$ cat config.mk
export PLATFORM = asap7
export DESIGN_NAME = wrapper_ahb_stream_bridge_flat
export DESIGN_NICKNAME = d
export VERILOG_FILES = /design/src/rtl/wrapper_ahb_stream_bridge_if.sv /design/src/rtl/wrapper_ahb_stream_bridge.sv /design/src/flat_wrapper.sv
export SDC_FILE = /design/constraint.sdc
export NUM_CORES = 2
export LEC_CHECK = 0
export CAP_MARGIN = 20
export CORE_ASPECT_RATIO = 0.8
export CORE_UTILIZATION = 55
export CORNER = WC
export CTS_CLUSTER_SIZE = 24
export DETAILED_ROUTE_END_ITERATION = 16
export DONT_BUFFER_PORTS = 1
export PLACE_DENSITY = 0.72
export SLEW_MARGIN = 20
export SYNTH_ARGS = -nofsm -noshare
export SYNTH_HDL_FRONTEND = slang
export SYNTH_SLANG_ARGS = --single-unit
$ cat constraint.sdc
# times in ps, capacitances in fF
create_clock -name HCLK -period 10310 [get_ports HCLK]
set_input_delay 2062 -clock HCLK [delete_from_list [all_inputs] [get_ports HCLK]]
set_output_delay 2062 -clock HCLK [all_outputs]
set_load 1 [all_outputs]
$ cat src/rtl/wrapper_ahb_stream_bridge_if.sv
// AHB-Lite target-side signal bundle for the streaming-engine bridge.
interface wrapper_ahb_stream_bridge_if #(
    parameter int unsigned AHBADDRWIDTH = 12
) ();
    logic                    HSELS;
    logic [AHBADDRWIDTH-1:0] HADDRS;
    logic [1:0]              HTRANSS;
    logic [2:0]              HSIZES;
    logic                    HWRITES;
    logic                    HREADYS;
    logic [31:0]             HWDATAS;
    logic                    HREADYOUTS;
    logic                    HRESPS;
    logic [31:0]             HRDATAS;

    modport slave (
        input  HSELS, HADDRS, HTRANSS, HSIZES, HWRITES, HREADYS, HWDATAS,
        output HREADYOUTS, HRESPS, HRDATAS
    );

    modport master (
        output HSELS, HADDRS, HTRANSS, HSIZES, HWRITES, HREADYS, HWDATAS,
        input  HREADYOUTS, HRESPS, HRDATAS
    );
endinterface

$ cat src/rtl/wrapper_ahb_stream_bridge.sv
// AHB-Lite to valid/ready bridge: input packet buffer, config channel from control registers,
// output packet FIFO and registered DMA requests.
module wrapper_ahb_stream_bridge #(
    parameter int unsigned AHBADDRWIDTH   = 12,
    parameter int unsigned INPACKETWIDTH  = 512,
    parameter int unsigned OUTPACKETWIDTH = 256,
    parameter int unsigned CFGSIZEWIDTH   = 64,
    parameter int unsigned CFGSCHEMEWIDTH = 2,
    parameter int unsigned OUTFIFODEPTH   = 2
) (
    input  logic                          HCLK,
    input  logic                          HRESET,
    wrapper_ahb_stream_bridge_if.slave    ahb,
    output logic [INPACKETWIDTH-1:0]      in_data,
    output logic                          in_last,
    output logic                          in_valid,
    input  logic                          in_ready,
    output logic [CFGSIZEWIDTH-1:0]       cfg_size,
    output logic [CFGSCHEMEWIDTH-1:0]     cfg_scheme,
    output logic                          cfg_last,
    output logic                          cfg_valid,
    input  logic                          cfg_ready,
    input  logic [OUTPACKETWIDTH-1:0]     out_data,
    input  logic                          out_last,
    input  logic                          out_valid,
    output logic                          out_ready,
    output logic                          in_data_req,
    output logic                          out_data_req
);
    localparam int unsigned AW       = AHBADDRWIDTH;
    localparam int unsigned InWords  = INPACKETWIDTH / 32;
    localparam int unsigned OutWords = OUTPACKETWIDTH / 32;
    localparam int unsigned PtrW     = $clog2(OUTFIFODEPTH);
    localparam int unsigned CntW     = PtrW + 1;
    localparam int unsigned EntW     = OUTPACKETWIDTH + 1;

    typedef enum logic [1:0] {StOk, StErr1, StErr2} resp_st_e;

    resp_st_e                  state_q, state_d;
    logic [AW-1:0]             dp_addr_q, dp_addr_d;
    logic                      dp_wr_q, dp_wr_d;
    logic [31:0]               rdata_q, rdata_d;
    logic [INPACKETWIDTH-1:0]  in_data_q, in_data_d;
    logic                      in_valid_q, in_valid_d, in_last_q, in_last_d;
    logic [CFGSIZEWIDTH-1:0]   size_sh_q, size_sh_d, cfg_size_q, cfg_size_d;
    logic [CFGSCHEMEWIDTH-1:0] scheme_sh_q, scheme_sh_d, cfg_scheme_q, cfg_scheme_d;
    logic                      cfg_last_q, cfg_last_d, cfg_valid_q, cfg_valid_d;
    logic                      in_req_en_q, in_req_en_d, out_req_en_q, out_req_en_d;
    logic                      in_req_q, in_req_d, out_req_q, out_req_d;
    logic [EntW-1:0]           fifo_q [OUTFIFODEPTH];
    logic [EntW-1:0]           fifo_d [OUTFIFODEPTH];
    logic [PtrW-1:0]           wr_ptr_q, wr_ptr_d, rd_ptr_q, rd_ptr_d;
    logic [CntW-1:0]           count_q, count_d;

    logic            accept, bad, pop, push, empty, full, stall, hready, hresp;
    logic [EntW-1:0] head;
    logic [1:0]      dp_win;
    int unsigned     off, rd_idx, dp_off, dp_idx;

    assign empty = (count_q == '0);
    assign full  = (count_q == CntW'(OUTFIFODEPTH));
    assign head  = fifo_q[rd_ptr_q];
    assign push  = out_valid && !full;

    // Address-phase decode; errors are decided here so the data phase never changes state.
    always_comb begin
        accept = ahb.HSELS && ahb.HREADYS && ahb.HTRANSS[1];
        bad    = (ahb.HSIZES != 3'b010) || (ahb.HADDRS[1:0] != 2'b00) ||
                 (ahb.HADDRS[AW-1] && (ahb.HWRITES || empty));
    end

    // Data-phase stall: buffer/shadow writes wait until the engine has taken the pending item.
    always_comb begin
        dp_win = dp_addr_q[AW-1:AW-2];
        dp_off = 32'(dp_addr_q[AW-3:0]);
        stall  = 1'b0;
        if (dp_wr_q) begin
            if (dp_win == 2'b00) begin
                stall = in_valid_q;
            end else if (dp_win == 2'b01) begin
                stall = cfg_valid_q &&
                        ((dp_off < 32'h0C) || ((dp_off == 32'h0C) && ahb.HWDATAS[0]));
            end
        end
    end

    always_comb begin
        state_d = StOk;
        if (state_q == StErr1) begin
            state_d = StErr2;
        end else if (accept && bad) begin
            state_d = StErr1;
        end
        hready = (state_q != StErr1) && !stall;
        hresp  = (state_q != StOk);
    end

    // Read data and FIFO pop are taken from state at the address phase.
    always_comb begin
        rdata_d = '0;
        pop     = 1'b0;
        off     = 32'(ahb.HADDRS[AW-3:0]);
        rd_idx  = 32'(ahb.HADDRS[AW-3:2]) % OutWords;
        if (accept && !bad && !ahb.HWRITES) begin
            case (ahb.HADDRS[AW-1:AW-2])
                2'b00: ;
                2'b01: begin
                    case (off)
                        32'h00: rdata_d = size_sh_q[31:0];
                        32'h04: rdata_d[CFGSIZEWIDTH-33:0] = size_sh_q[CFGSIZEWIDTH-1:32];
                        32'h08: rdata_d[CFGSCHEMEWIDTH-1:0] = scheme_sh_q;
                        32'h0C: rdata_d[3:2] = {out_req_en_q, in_req_en_q};
                        32'h10: begin
                            rdata_d[3:0]  = {full, empty, cfg_valid_q, in_valid_q};
                            rdata_d[12:8] = 5'(count_q);
                        end
                        32'h14: rdata_d[0] = !empty && head[OUTPACKETWIDTH];
                        default: ;
                    endcase
                end
                default: begin
                    for (int unsigned w = 0; w < OutWords; w++) begin
                        if (w == rd_idx) rdata_d = head[w*32 +: 32];
                    end
                    pop = (rd_idx == OutWords - 1);
                end
            endcase
        end
    end

    always_comb begin
        dp_wr_d      = dp_wr_q;
        dp_addr_d    = dp_addr_q;
        if (!stall) begin
            dp_wr_d   = accept && !bad && ahb.HWRITES;
            dp_addr_d = ahb.HADDRS;
        end
        in_data_d    = in_data_q;
        in_valid_d   = in_valid_q && !in_ready;
        in_last_d    = in_last_q;
        size_sh_d    = size_sh_q;
        scheme_sh_d  = scheme_sh_q;
        cfg_size_d   = cfg_size_q;
        cfg_scheme_d = cfg_scheme_q;
        cfg_last_d   = cfg_last_q;
        cfg_valid_d  = cfg_valid_q && !cfg_ready;
        in_req_en_d  = in_req_en_q;
        out_req_en_d = out_req_en_q;
        dp_idx       = 32'(dp_addr_q[AW-3:2]) % InWords;
        if (dp_wr_q && !stall) begin
            case (dp_win)
                2'b00: begin
                    for (int unsigned w = 0; w < InWords; w++) begin
                        if (w == dp_idx) in_data_d[w*32 +: 32] = ahb.HWDATAS;
                    end
                    if (dp_idx == InWords - 1) begin
                        in_valid_d = 1'b1;
                        in_last_d  = dp_addr_q[AW-3];
                    end
                end
                2'b01: begin
                    case (dp_off)
                        32'h00: size_sh_d[31:0] = ahb.HWDATAS;
                        32'h04: size_sh_d[CFGSIZEWIDTH-1:32] = ahb.HWDATAS[CFGSIZEWIDTH-33:0];
                        32'h08: scheme_sh_d = ahb.HWDATAS[CFGSCHEMEWIDTH-1:0];
                        32'h0C: begin
                            in_req_en_d  = ahb.HWDATAS[2];
                            out_req_en_d = ahb.HWDATAS[3];
                            if (ahb.HWDATAS[0]) begin
                                cfg_size_d   = size_sh_q;
                                cfg_scheme_d = scheme_sh_q;
                                cfg_last_d   = ahb.HWDATAS[1];
                                cfg_valid_d  = 1'b1;
                            end
                        end
                        default: ;
                    endcase
                end
                default: ;
            endcase
        end
    end

    always_comb begin
        fifo_d = fifo_q;
        if (push) fifo_d[wr_ptr_q] = {out_last, out_data};
        wr_ptr_d  = wr_ptr_q + PtrW'(push);
        rd_ptr_d  = rd_ptr_q + PtrW'(pop);
        count_d   = count_q + CntW'(push) - CntW'(pop);
        in_req_d  = in_req_en_q && !in_valid_q;
        out_req_d = out_req_en_q && !empty;
    end

    always_ff @(posedge HCLK or posedge HRESET) begin
        if (HRESET) begin
            state_q      <= StOk;
            dp_addr_q    <= '0;
            dp_wr_q      <= 1'b0;
            rdata_q      <= '0;
            in_data_q    <= '0;
            in_valid_q   <= 1'b0;
            in_last_q    <= 1'b0;
            size_sh_q    <= '0;
            scheme_sh_q  <= '0;
            cfg_size_q   <= '0;
            cfg_scheme_q <= '0;
            cfg_last_q   <= 1'b0;
            cfg_valid_q  <= 1'b0;
            in_req_en_q  <= 1'b0;
            out_req_en_q <= 1'b0;
            in_req_q     <= 1'b0;
            out_req_q    <= 1'b0;
            fifo_q       <= '{default: '0};
            wr_ptr_q     <= '0;
            rd_ptr_q     <= '0;
            count_q      <= '0;
        end else begin
            state_q      <= state_d;
            dp_addr_q    <= dp_addr_d;
            dp_wr_q      <= dp_wr_d;
            rdata_q      <= rdata_d;
            in_data_q    <= in_data_d;
            in_valid_q   <= in_valid_d;
            in_last_q    <= in_last_d;
            size_sh_q    <= size_sh_d;
            scheme_sh_q  <= scheme_sh_d;
            cfg_size_q   <= cfg_size_d;
            cfg_scheme_q <= cfg_scheme_d;
            cfg_last_q   <= cfg_last_d;
            cfg_valid_q  <= cfg_valid_d;
            in_req_en_q  <= in_req_en_d;
            out_req_en_q <= out_req_en_d;
            in_req_q     <= in_req_d;
            out_req_q    <= out_req_d;
            fifo_q       <= fifo_d;
            wr_ptr_q     <= wr_ptr_d;
            rd_ptr_q     <= rd_ptr_d;
            count_q      <= count_d;
        end
    end

    assign ahb.HREADYOUTS = hready;
    assign ahb.HRESPS     = hresp;
    assign ahb.HRDATAS    = rdata_q;
    assign in_data        = in_data_q;
    assign in_last        = in_last_q;
    assign in_valid       = in_valid_q;
    assign cfg_size       = cfg_size_q;
    assign cfg_scheme     = cfg_scheme_q;
    assign cfg_last       = cfg_last_q;
    assign cfg_valid      = cfg_valid_q;
    assign out_ready      = !full;
    assign in_data_req    = in_req_q;
    assign out_data_req   = out_req_q;
endmodule

$ cat src/flat_wrapper.sv
// flat-port wrapper written by rule: the top's interface ports become plain ports
module wrapper_ahb_stream_bridge_flat 
#(
    parameter int unsigned AHBADDRWIDTH   = 12,
    parameter int unsigned INPACKETWIDTH  = 512,
    parameter int unsigned OUTPACKETWIDTH = 256,
    parameter int unsigned CFGSIZEWIDTH   = 64,
    parameter int unsigned CFGSCHEMEWIDTH = 2,
    parameter int unsigned OUTFIFODEPTH   = 2
)
  (HCLK, HRESET, in_data, in_last, in_valid, in_ready, cfg_size, cfg_scheme, cfg_last, cfg_valid, cfg_ready, out_data, out_last, out_valid, out_ready, in_data_req, out_data_req, ahb_HSELS, ahb_HADDRS, ahb_HTRANSS, ahb_HSIZES, ahb_HWRITES, ahb_HREADYS, ahb_HWDATAS, ahb_HREADYOUTS, ahb_HRESPS, ahb_HRDATAS);
  wrapper_ahb_stream_bridge_if #(.AHBADDRWIDTH(AHBADDRWIDTH)) ahb_i ();
  input  logic HCLK;
  input  logic HRESET;
  output logic [INPACKETWIDTH-1:0] in_data;
  output logic in_last;
  output logic in_valid;
  input  logic in_ready;
  output logic [CFGSIZEWIDTH-1:0] cfg_size;
  output logic [CFGSCHEMEWIDTH-1:0] cfg_scheme;
  output logic cfg_last;
  output logic cfg_valid;
  input  logic cfg_ready;
  input  logic [OUTPACKETWIDTH-1:0] out_data;
  input  logic out_last;
  input  logic out_valid;
  output logic out_ready;
  output logic in_data_req;
  output logic out_data_req;
  input wire logic [$bits(ahb_i.HSELS)-1:0] ahb_HSELS;
  input wire logic [$bits(ahb_i.HADDRS)-1:0] ahb_HADDRS;
  input wire logic [$bits(ahb_i.HTRANSS)-1:0] ahb_HTRANSS;
  input wire logic [$bits(ahb_i.HSIZES)-1:0] ahb_HSIZES;
  input wire logic [$bits(ahb_i.HWRITES)-1:0] ahb_HWRITES;
  input wire logic [$bits(ahb_i.HREADYS)-1:0] ahb_HREADYS;
  input wire logic [$bits(ahb_i.HWDATAS)-1:0] ahb_HWDATAS;
  output wire logic [$bits(ahb_i.HREADYOUTS)-1:0] ahb_HREADYOUTS;
  output wire logic [$bits(ahb_i.HRESPS)-1:0] ahb_HRESPS;
  output wire logic [$bits(ahb_i.HRDATAS)-1:0] ahb_HRDATAS;
  assign ahb_i.HSELS = ahb_HSELS;
  assign ahb_i.HADDRS = ahb_HADDRS;
  assign ahb_i.HTRANSS = ahb_HTRANSS;
  assign ahb_i.HSIZES = ahb_HSIZES;
  assign ahb_i.HWRITES = ahb_HWRITES;
  assign ahb_i.HREADYS = ahb_HREADYS;
  assign ahb_i.HWDATAS = ahb_HWDATAS;
  assign ahb_HREADYOUTS = ahb_i.HREADYOUTS;
  assign ahb_HRESPS = ahb_i.HRESPS;
  assign ahb_HRDATAS = ahb_i.HRDATAS;
  wrapper_ahb_stream_bridge #(.AHBADDRWIDTH(AHBADDRWIDTH), .INPACKETWIDTH(INPACKETWIDTH), .OUTPACKETWIDTH(OUTPACKETWIDTH), .CFGSIZEWIDTH(CFGSIZEWIDTH), .CFGSCHEMEWIDTH(CFGSCHEMEWIDTH), .OUTFIFODEPTH(OUTFIFODEPTH)) u_core (.HCLK(HCLK), .HRESET(HRESET), .ahb(ahb_i), .in_data(in_data), .in_last(in_last), .in_valid(in_valid), .in_ready(in_ready), .cfg_size(cfg_size), .cfg_scheme(cfg_scheme), .cfg_last(cfg_last), .cfg_valid(cfg_valid), .cfg_ready(cfg_ready), .out_data(out_data), .out_last(out_last), .out_valid(out_valid), .out_ready(out_ready), .in_data_req(in_data_req), .out_data_req(out_data_req));
endmodule
### Word-level counts from Yosys, hierarchy flattened

Cells that the tools add are included.

* register bits after elaboration: 1217
* input port bits: 314
* output and inout port bits: 619
* logic and storage cells: 184

* add/subtract/negate cells: 4
* magnitude comparators: 4
* eq/ne operators: 38
* mux-type cells: 36
* bitwise logic cells: 2
* reduce and logical (&&, ||, !) cells: 62

Operators with widths (count)
* $mux W257: 4
* $bwmux W514: 1
* $mux W32: 9
* $demux W257 S1: 1
* $logic_not A32 Y1: 3
* $pmux W32 S2: 1
* $reduce_and A3 Y1: 21
* $eq A10 B4 Y1 const B: 4
* $pmux W19 S2: 1
* $eq A4 B4 Y1 const A: 8
* $eq A10 B3 Y1 const B: 2
* $eq A10 B5 Y1 const B: 2
* $logic_and A1 B1 Y1: 18
* $eq A3 B4 Y1 const A: 4
* $pmux W5 S3: 1
* $mux W1: 13
* $eq A3 B3 Y1 const A: 4
* $logic_not A10 Y1: 1
* $lt A10 B4 Y1 const B: 1
* $eq A2 B4 Y1 const A: 2
* $logic_not A1 Y1: 8
* $pmux W2 S4: 1
* $pmux W4 S2: 1
* $eq A2 B1 Y1 const B: 3
* other kinds (22): 32

### Logic depth before layout (Yosys ltp)

* word-level depth: 14
* depth in mapped cells: 9
* depth with buffers taken out: 5

### Worst setup path after synthesis

OpenSTA, ideal clock, no wires.

* kind: input port to output port
* from: input ahb_HWDATAS[0]
* to: output ahb_HREADYOUTS
* arrival time: 2255.7 ps
* required time: 8248.0 ps
* setup slack: 5992.3 ps
* stages: 5
* path buffers: 1
* path through: AO31x2 -> AO31x2 -> NAND2x1 -> BUFx2 -> AND2x2

* longest elaborated chain between the ends: 8

RTL lines
* start, declared: RTL line flat_wrapper.sv:36 `input wire logic [$bits(ahb_i.HWDATAS)-1:0] ahb_HWDATAS;`
* $logic_and A1 B1 Y1: RTL line wrapper_ahb_stream_bridge.sv:82 `((dp_off < 32'h0C) || ((dp_off == 32'h0C) && ahb.HWDATAS[0]));`
* $logic_or A1 B1 Y1: RTL line wrapper_ahb_stream_bridge.sv:82
* $logic_and A1 B1 Y1: RTL line wrapper_ahb_stream_bridge.sv:81 `stall = cfg_valid_q &&`
* $mux W1: RTL line wrapper_ahb_stream_bridge.sv:80 `end else if (dp_win == 2'b01) begin`
* $mux W1: RTL line wrapper_ahb_stream_bridge.sv:78 `if (dp_win == 2'b00) begin`
* $mux W1: RTL line wrapper_ahb_stream_bridge.sv:77 `if (dp_wr_q) begin`
* $logic_not A1 Y1: RTL line wrapper_ahb_stream_bridge.sv:94 `hready = (state_q != StErr1) && !stall;`
* $logic_and A1 B1 Y1: RTL line wrapper_ahb_stream_bridge.sv:94
* end, declared: RTL line flat_wrapper.sv:37 `output wire logic [$bits(ahb_i.HREADYOUTS)-1:0] ahb_HREADYOUTS;`

No other way between the ends.

### Worst setup path in the final report

Ends and elaborated chain as after synthesis.

==> flow_summary.toml <==
[outcome]
run_status = "completed"

[sta]
fin_crit_sh_pct = 42.6
rsz0062_at_grt = "false"
slew_violations = 0
setup_violations = 0
setup_tns_ps = 0
worst_slew_pin_slew_ps = 261
fmax_ghz = 0.228
slew_headroom_pct = 18.5
hold_viol_final = 0
period_needed_ps = 4388
finalClockSkew_ps = 13.9

[floorplan]
die-width_um = 45.7
initial_core_util_pct = 55.3
die_area_um2 = 1690
die_y_um = 37.0
ios = 933
coreArea_um2 = 1520
num_rows = 129

[cts]
path_clk_slew_ps = 22
ctsResizeCount = 0
clockBufferDepth = 3
hold_buffers = 0
cts_buffers = 67
postCtsSetupRepairBufs = 0
clkSinkCount = 1217
cts-root-buf = "BUFx16f"
clk_latency_ps = 132
cts.htree.levels = 3
cts_tree = "done"

[yosys]
avgSynthCellArea_um2 = 0.152
yosysSeqAreaShare_pct = 54.9
netlist_area_um2 = 841
yosysMostFrequentCell = "NAND2x1"
ys_top_cells_by_count = "NAND2x1, DFFASRHQNx1, OA21x2"
post-synth-top-area-cell = "DFFASRHQNx1"
synth.top_cells.by_area = "DFFASRHQNx1, NAND2x1, OA21x2"
synth_warnings = 1
synth_top_area_share_pct = 54.9
netlist_instances = 5533
synth-main-ff-cell = "DFFASRHQNx1"
synth_cell_types = 36
ys_seq_elements = 1217
async_flop_share_pct = 100

[global_routing]
overflow = 0
grt_max_degree = 88
grt_pass1_wl_um = 31900
grt_pass1_vias = 47583
track_usage_pct = 15.7

[critical_path]
rr_worst_depth = 8
startpoint_type = "input pin"
path_common_cell = "AO31x2"
cpMaxStageDelayCell = "NAND2x1"
critical_path_class = "input pin to output pin"
path_depth = 4
path_cells = "AO31x2, AO31x2, NAND2x1, AND2x2"
rr_endpoint = "u_core.ahb.HRDATAS[14]"
critical-path-top-delay-family = "simple AND/OR/NAND/NOR gates"
r2r-start = "u_core.rd_ptr_q"
worstSetupStartpoint = "ahb_HWDATAS[0]"
cp_max_fo = 23
regToRegSetupSlack_ps = 9299
cp_data_required_time_ps = 8248
critical-path-max-stage-delay_ps = 77
crit_path_end_kind = "output pin"
crit_arrival_ps = 2326
critPathCapture = "ahb_HREADYOUTS"
cp_num_buf_inv = 0

[placed_design]
gp_congestion = 0.606
dp.final_hpwl_um = 16200
portBuffers = 0

[drt]
route.detailed.wl_per_inst_um = 3.32
drt_pass1_iterations = 6
vias = 55490
drt_iter0_drc = 1516
drc_errors = 0
postRouteAntennaNets = 0
avgViaCountPerCell = 8.11
wl_um = 22700

[cells_and_area]
fillers = 7750
area_delta_synth_final_pct = 8.82
fin_nets = 6786
antenna_cells = 0
drive_above_1_share_pct = 24.1

[power_and_ir_drop]
power_density_nw_per_um2 = 364
total_power_uw = 333
ir_drop_uv = 396
leakage_nw = 8980

[min_path]
holdCritPathClass = "flop to flop"

[flow_run]
cap_violations = 0
## worst reg2reg max path, delay by kind of cell (launching register included)
kind,cells,stage delay (ps)
compound gates,2,148
buf+inv,4,534
flops,1,171
simple gates,2,147
## registers in the layout, summed over array words and instances, names as in the netlist, 2 cells and up
register            count
u_core.in_data        512
u_core.cfg_size        64
u_core.cfg_scheme       2
u_core.size_sh_q       64
u_core.ahb.HRDATAS     32
u_core.scheme_sh_q      2
u_core.state_q          2
u_core.fifo_q         514
u_core.count_q          2
u_core.dp_addr_q       12
## stage by stage
stage / hold slack [ps] / worst slack, ps / util [%] / area, um^2 / std cells
detailed placement: 91.1 / 5928 / 57.3 / 873 / 6701
global placement: 90.4 / 5932 / 57.3 / 872 / 6699
CTS: 83.4 / 5928 / 59.8 / 909 / 6818
floorplan: 88.1 / 2228 / - / 894 / 6749
finish: 81.6 / 5922 / 60.1 / 915 / 6843
global route: 85.8 / 5910 / 60.1 / 915 / 6843
## power breakdown
part           leakage (nW)  switching (mW)  total (mW)  internal, mW
Clock                   797          0.0387      0.0998        0.0603
Combinational          5390          0.0390      0.0897        0.0453
Sequential             2790          0.0194       0.143         0.121
## worst min-delay path by stage
stage	slack, ps	end	startpoint	cells past startpoint
2_1_floorplan	88	u_core.in_valid	u_core.in_valid	1
3_3_place_gp	90	u_core.in_valid	u_core.in_valid	1
3_5_place_dp	91	u_core.cfg_size[9]	u_core.size_sh_q[9]	1
5_1_grt	86	u_core.cfg_size[9]	u_core.size_sh_q[9]	1
4_1_cts	83	u_core.cfg_size[9]	u_core.size_sh_q[9]	1
6_report	82	u_core.cfg_size[9]	u_core.size_sh_q[9]	1
## routing by layer
layer / wire [um] / global-route usage, %
M2: 6560 / 32.3
M3: 10600 / 30.4
M4: 3630 / 8.24
M5: 1920 / 7.37
M6: 15 / 0
M7: 1 / 0
## cell usage in the layout, fill, tap and decap left out, drive strengths merged, types with 3 or more instances in the layout
cell,n
NAND2,1559
DFFASRHQN,1217
TIEHI,1217
OA21,1102
INV,689
BUF,214
AO33,110
AND2,76
AOI21,62
AO21,44
OR4,38
AO32,38
OAI22,33
OA211,23
AND3,22
OR3,19
OR5,14
NOR2,6
OR2,5
AND4,5
AO211,5
XNOR2,5
OAI21,5
AO221,3
## logic make-up (layout without fill, tap and decap cells)
| logic type | count (synthesis) | after routing | synth area share, % |
|---|---|---|---|
| compound gates | 1430 | 1430 | 18.4 |
| xor+xnor | 5 | 5 | 0.0954 |
| buf+inv | 1134 | 905 | 8.33 |
| flops | 1217 | 1217 | 54.9 |
| other cells | 1 | 1217 | 0.00520 |
| simple gates | 1746 | 1746 | 18.3 |
## layout make-up
| cell class | instances | area (um^2) | area share, % |
|---|---|---|---|
| timing repair buffer | 111 | 14.8 | 1.61 |
| tap | 323 | 9.42 | 1.03 |
| tie | 1217 | 53.2 | 5.82 |
| clock buffer | 103 | 35.2 | 3.85 |
| sequential | 1217 | 461 | 50.4 |
| multi-input combinational | 3181 | 310 | 33.8 |
| inverter | 677 | 30.2 | 3.30 |
| clock inverter | 14 | 1.40 | 0.153 |
Power figures use the tool's default switching activity.
